<file path="config.mk">
export PLATFORM = ihp-sg13g2
export DESIGN_NAME = branch_resolve
export DESIGN_NICKNAME = d
export VERILOG_FILES = /design/src/rtl/branch_resolve.sv
export SDC_FILE = /design/constraint.sdc
export NUM_CORES = 1
export LEC_CHECK = 0
export CAP_MARGIN = 20
export CORE_MARGIN = 20
export CORE_UTILIZATION = 40
export CTS_BUF_LIST = sg13g2_buf_2
export CTS_CLUSTER_DIAMETER = 100
export DETAILED_ROUTE_END_ITERATION = 16
export DONT_BUFFER_PORTS = 1
export PLACE_DENSITY = 0.62
export SLEW_MARGIN = 40
export SYNTH_ARGS = -nofsm -noshare
export SYNTH_HDL_FRONTEND = slang
export SYNTH_SLANG_ARGS = --single-unit
</file>
<file path="constraint.sdc">
create_clock -name clock_i -period 2.2 [get_ports clock_i]
set_input_delay 0.11 -clock clock_i [delete_from_list [all_inputs] [get_ports clock_i]]
set_output_delay 0.11 -clock clock_i [all_outputs]
set_load 0.05 [all_outputs]
</file>
<file path="src/rtl/branch_resolve.sv">
// branch_resolve: execute-stage branch decision and front-end redirect/flush.
// Decides bne/blt/jump from the comparator flags. On a taken acceptance it
// emits a one-cycle registered redirect and holds flush for FLUSH_CYCLES
// cycles, refusing new instructions until the flush window has elapsed.
// Optional feature: define BRANCH_STATS_EN to add the 16-bit taken_count_o
// counter of taken acceptances, wrapping at 0xFFFF.
//
// state | meaning
// IDLE  | ready for a branch-class instruction (unless stalled)
// FLUSH | redirect issued, younger IF/ID being squashed; counter runs down
module branch_resolve #(
  parameter int PC_W         = 32,
  parameter int FLUSH_CYCLES = 2
) (
  input  logic            clock_i,
  input  logic            reset_n_i,
  input  logic            in_valid_i,
  input  logic [1:0]      br_type_i,
  input  logic            cmp_eq_i,
  input  logic            cmp_gt_i,
  input  logic [PC_W-1:0] pc_plus1_i,
  input  logic [PC_W-1:0] target_i,
  input  logic            stall_i,
  output logic            in_ready_o,
  output logic            redirect_o,
  output logic [PC_W-1:0] redirect_pc_o,
  output logic            flush_o
`ifdef BRANCH_STATS_EN
  ,
  output logic [15:0]     taken_count_o
`endif
);

  typedef enum logic {IDLE = 1'b0, FLUSH = 1'b1} state_t;

  localparam logic [1:0] BR_NONE = 2'b00;
  localparam logic [1:0] BR_BNE  = 2'b01;
  localparam logic [1:0] BR_BLT  = 2'b10;
  localparam logic [1:0] BR_JUMP = 2'b11;

  // The counter only needs to cover 1..15.
  localparam logic [3:0] FLUSH_LOAD = 4'(FLUSH_CYCLES);

  state_t          state_q, state_d;
  logic [3:0]      cnt_q, cnt_d;
  logic            redirect_q, redirect_d;
  logic [PC_W-1:0] redirect_pc_q, redirect_pc_d;
  logic            taken;
  logic            accept;

  // The sequential successor is not needed: not-taken simply falls through.
  logic unused_pc_plus1;
  assign unused_pc_plus1 = ^pc_plus1_i;

  // Branch decision from the signed comparator flags (rd vs rs).
  always_comb begin
    taken = 1'b0;
    case (br_type_i)
      BR_NONE: taken = 1'b0;
      BR_BNE:  taken = !cmp_eq_i;
      BR_BLT:  taken = !cmp_eq_i && !cmp_gt_i;
      BR_JUMP: taken = 1'b1;
      default: taken = 1'b0;
    endcase
  end

  assign in_ready_o = (state_q == IDLE) && !stall_i;
  assign accept     = in_valid_i && in_ready_o;

  // Next-state: launch redirect/flush on a taken acceptance, run the flush down.
  always_comb begin
    state_d       = state_q;
    cnt_d         = cnt_q;
    redirect_d    = 1'b0;
    redirect_pc_d = redirect_pc_q;
    case (state_q)
      IDLE: begin
        if (accept && taken) begin
          state_d       = FLUSH;
          cnt_d         = FLUSH_LOAD;
          redirect_d    = 1'b1;
          redirect_pc_d = target_i;
        end
      end
      FLUSH: begin
        // Runs independently of stall so the squash window is fixed length.
        if (cnt_q <= 4'd1) begin
          state_d = IDLE;
          cnt_d   = 4'd0;
        end else begin
          cnt_d = cnt_q - 4'd1;
        end
      end
      default: begin
        state_d = IDLE;
        cnt_d   = 4'd0;
      end
    endcase
  end

  // State, counter and redirect registers; reset aborts any flush in progress.
  always_ff @(posedge clock_i or negedge reset_n_i) begin
    if (!reset_n_i) begin
      state_q       <= IDLE;
      cnt_q         <= 4'd0;
      redirect_q    <= 1'b0;
      redirect_pc_q <= '0;
    end else begin
      state_q       <= state_d;
      cnt_q         <= cnt_d;
      redirect_q    <= redirect_d;
      redirect_pc_q <= redirect_pc_d;
    end
  end

  assign redirect_o    = redirect_q;
  assign redirect_pc_o = redirect_pc_q;
  // FLUSH lasts exactly FLUSH_CYCLES cycles and begins with the redirect cycle.
  assign flush_o       = (state_q == FLUSH);

`ifdef BRANCH_STATS_EN
  logic [15:0] taken_count_q, taken_count_d;

  // Taken-acceptance counter, free-running wrap.
  always_comb begin
    taken_count_d = taken_count_q;
    if (accept && taken) taken_count_d = taken_count_q + 16'd1;
  end

  // Statistics register.
  always_ff @(posedge clock_i or negedge reset_n_i) begin
    if (!reset_n_i) taken_count_q <= 16'd0;
    else            taken_count_q <= taken_count_d;
  end

  assign taken_count_o = taken_count_q;
`endif

endmodule

</file>
Word-level counts from Yosys, hierarchy flattened
Index checks and enable logic that the tools add are counted.
W data, S select, Z words.

operators by class
  $lt $le $gt $ge = 1
  muxes and demuxes = 8
  multipliers = 0
  equality and inequality tests = 4
  $add $sub $neg = 1
  divide/modulo/power cells = 0
  reduce and logical (&&, ||, !) cells = 9
  bitwise operators = 1
  shift-type cells = 0

operators with widths
  kind                   number
  $mux W4                2
  $pmux W4 S2            1
  $eq A2 B2 Y1 const B   2
  $le A4 B1 Y1 const B   1
  $logic_and A1 B1 Y1    4
  $pmux W1 S4            1
  $sub A4 B1 Y4 const B  1
  $logic_not A1 Y1       3
  $mux W1                3
  $eq A2 B1 Y1 const B   1
  $logic_not A2 Y1       1
  $ne A2 B1 Y1 const B   1
  $pmux W1 S2            1
  $reduce_and A2 Y1      1
  $not A1 Y1             1

storage, ports and cells
  bits in writable memories = 0
  logic and storage cells = 28
  register bits after elaboration = 38
  ROM bits = 0
  memories kept = 0
  output and inout bits = 35
  bits in latches = 0

Depth between registers and ports, before layout
  depth after elaboration = 6
  mapped depth = 6

Worst setup path before layout
No wires, ideal clock.

  path kind = register to register
  from = register state_q (netlist: flush_o)
  to = register redirect_pc_q[20] (netlist: redirect_pc_o[20])
  data required time = 2077 ps
  arrival = 1192 ps
  setup time = 123 ps
  cell stages (with the launch flop) = 7
  path slack = 884 ps
  cells stage by stage = dfrbpq_1 > nor2_2 > nand2_1 > a221oi_1 > buf_4 > buf_8 > mux2_1

between the ends
  word-level cells in the longest chain between the ends = 5

RTL lines
  what                         line  RTL
  from (decl)                  44    state_t state_q, state_d;
  from (signal assigned)       109   state_q <= state_d;
  $not A1 Y1                   -
  $logic_and A1 B1 Y1          67    assign in_ready_o = (state_q == IDLE) && !stall_i;
  net in_ready_o               24    output logic in_ready_o,
  $logic_and A1 B1 Y1          68    assign accept = in_valid_i && in_ready_o;
  $logic_and A1 B1 Y1          78    if (accept && taken) begin
  $reduce_and A2 Y1 (no line)  -
  to (signal assigned)         112   redirect_pc_q <= redirect_pc_d;
  to (decl)                    47    logic [PC_W-1:0] redirect_pc_q, redirect_pc_d;

The timed path passes the listed nets, and every way through them passes these cells.
A chain may end at the register's enable or synchronous reset.

Worst setup path after layout
  from = register state_q (netlist: flush_o)
  to = register redirect_pc_q[28] (netlist: redirect_pc_o[28])

between the ends
  word-level cells in the longest chain between the ends = 5

RTL lines
  what                           line
  $not A1 Y1 *                   -
  $logic_and A1 B1 Y1            67
  $logic_and A1 B1 Y1            68
  $logic_and A1 B1 Y1            78
  $reduce_and A2 Y1 (no line) *  -

Every way passes the cells marked *; elsewhere a longest branch is shown, timed or not.

==> impl_metrics.json <==
{
  "synthSimpleGateAreaFrac_pct": 4.870,
  "clock_path_buffers": 2,
  "drive_gt1_share_pct": 6.711,
  "final_max_slew_viol_count": 0,
  "place_area_um2": 2700,
  "grt_pass1_vias": 1012,
  "fillers": 332,
  "grt_usage_pct": 5.111,
  "design_area_um2": 3375,
  "rsz0062_at_grt": "false",
  "setup_tns_ns": 0,
  "clock_sinks": 38,
  "metal3_usage_pct": 7.943,
  "synthCells": 96,
  "viasPerCell": 6.235,
  "drv_fanout": 0,
  "cts_inserted_buffers": 9,
  "syn_to_final_growth_pct": 24.08,
  "cp-end-kind": "register",
  "diodes": 0,
  "overflow": 0,
  "finClkSkew_ns": 0.009377,
  "synth_comb_area_leader": "multiplexers",
  "synth_area_um2": 2720,
  "drt_iter0_markers": 33,
  "slew_headroom_pct": 88.62,
  "yosysSeqAreaShare_pct": 68.45,
  "h-tree-depth": 3,
  "grt_max_degree": 39,
  "cts_tree": "built",
  "pre_cts_ws_ns": 0.7838,
  "final.setup.worst_slack_ns": 0.7607,
  "drc_errors": 0,
  "vias": 929,
  "fp.dieH_um": 122.5,
  "setup_viol": 0,
  "hold_viol": 0,
  "start_kind": "register",
  "busiest_layer": "Metal2",
  "io_buffers": 0,
  "start_util_pct": 41.74,
  "gp_congestion": 0.5974,
  "antenna_found_initial": 0,
  "ys_ff_latch": 38,
  "worst-endpoint-arrival_ns": 1.56,
  "metal2_usage_pct": 13.17,
  "min-delay-path-class": "input port to register",
  "root_buffer": "buf_2",
  "p_leak_nw": 225.1,
  "fmax_mhz": 694.8,
  "n_tap_cell": 0,
  "critPathMaxFanout": 8,
  "coreArea_um2": 6516,
  "clkTransAtPathRegs_ns": 0.07,
  "maxCapViolations": 0,
  "rows": 21,
  "cp_data_required_time_ns": 2.32,
  "worstSetupPathType": "register to register",
  "synthMuxAreaShare_pct": 21.35,
  "drtAntennaViolNets": 0,
  "placedCellCount": 99,
  "yosysWarningCount": 1,
  "regArea_um2": 1862,
  "grt_pass1_wl_um": 7956,
  "die_w_um": 122.5,
  "postCtsResizedCells": 0,
  "fp.dieArea_um2": 15000,
  "powerDensity_nw_per_um2": 686.0,
  "avgRoutedWirePerCell_um": 36.71,
  "tightest_slew_ns": 0.2854,
  "fin_cells": 149,
  "grtUsagemetal4_pct": 0,
  "layout.nets": 221,
  "synth_compound_area_share_pct": 2.335,
  "period_needed_ns": 1.439,
  "status": "completed",
  "firstDrtPassIters": 4,
  "fin_crit_sh_pct": 65.42,
  "worstSkewPairLatency_ns": 0.25,
  "hpwlAfterDp_um": 3723,
  "synth_nets": 168,
  "routed_wl_um": 5470,
  "irDropWorstVdd_mv": 2.480,
  "ys_types": 16,
  "syn-mean-instance-area_um2": 28.33,
  "synthXorXnorAreaFrac_pct": 0,
  "ios": 107,
  "multiInputGateArea_um2": 776.6
}
==> layout by cell type, fill, tap and decap left out, drive strengths merged <==
cell and count:
a21o 1, dfrbpq 38, dlygate4sd3 33, a221oi 1, nor2 2, nand2b 4, nor3 2, nand3b 2
inv 4, o21ai 4, or3 1, buf 22, nand2 3, mux2 32
==> synth_stat cells, drive strengths merged <==
cell    count  share of area [%]
or3         1               0.47
o21ai       4                1.3
nor3        2               0.67
nand2       3               0.80
mux2       32                 21
a221oi      1               0.53
nand3b      2               0.93
inv         2               0.40
a21o        1               0.47
buf         4                2.6
nor2        2               0.67
dfrbpq     38                 68
nand2b      4                1.3
==> path summary, 6_finish.rpt <==
| kind | startpoint | endpoint | slack (ns) | cells past startpoint |
|---|---|---|---|---|
| worst max-delay path | flush_o | redirect_pc_o[28] | 0.76 | 6 |
| worst min-delay path | in_valid_i | redirect_pc_o[11] | 0.29 | 4 |
| worst max register to register | flush_o | redirect_pc_o[28] | 0.76 | 6 |
| worst min register to register | cnt_q[0] | cnt_q[0] | 0.31 | 2 |
| max in group asynchronous | reset_n_i | redirect_pc_o[12] | 1.16 | 4 |
| min in group asynchronous | reset_n_i | redirect_pc_o[27] | 0.48 | 2 |
==> where the power goes <==
| group | internal [mW] | switching, mW |
|---|---|---|
| combinational | 0.175 | 0.0777 |
| sequential | 1.29 | 0.537 |
| clock | 0.0832 | 0.149 |
| total | 1.55 | 0.764 |
==> area by class of cell <==
type                    count  area share, %
clock buffers               9          2.419
repair buffers             46          18.76
clock inverters             2         0.3226
flip-flops and latches     38          55.16
inverters                   2         0.3226
multi-input cells          52          23.01
==> state kept, by name (all words and copies together), names as in the netlist <==
name,count
redirect_pc_o,32
cnt_q,4
flush_o,1
redirect_o,1
==> routing by layer <==
metal   wire length, um  vias to the layer above
Metal1                -                      471
Metal2             3022                      454
Metal3             2402                        4
Metal4               45                        0
Metal5                0                        -
==> worst max-delay path: stages (launching register included) <==
cell	delay [ns]
dfrbpq_1	0.33
nor2_2	0.10
nand2_1	0.06
a221oi_1	0.11
buf_1	0.24
buf_1	0.26
mux2_1	0.21
==> timing repair <==
item | in CTS | in global routing
endpoints found under the setup margin | 0 | 0
hold buffers | 33 | 0
setup buffers | 0 | 0
hold endpoints to repair | 70 | 0
==> stage by stage <==
step	util (%)	hold WS [ns]	total power [mW]
global placement	41.44	0.2238	2.049
floorplan	-	0.2070	1.974
global route	51.80	0.2666	2.395
detailed placement	41.44	0.2239	2.058
finish	51.80	0.2884	2.315
CTS	51.13	0.2785	2.330
==> cells by family after synthesis <==
family / after synthesis
multiplexers: 32
buffers and inverters: 6
AND/OR/NAND/NOR: 14
AO/OA/AOI/OAI: 6
flip-flops: 38
Note: power is estimated with default switching activity, not from simulation.
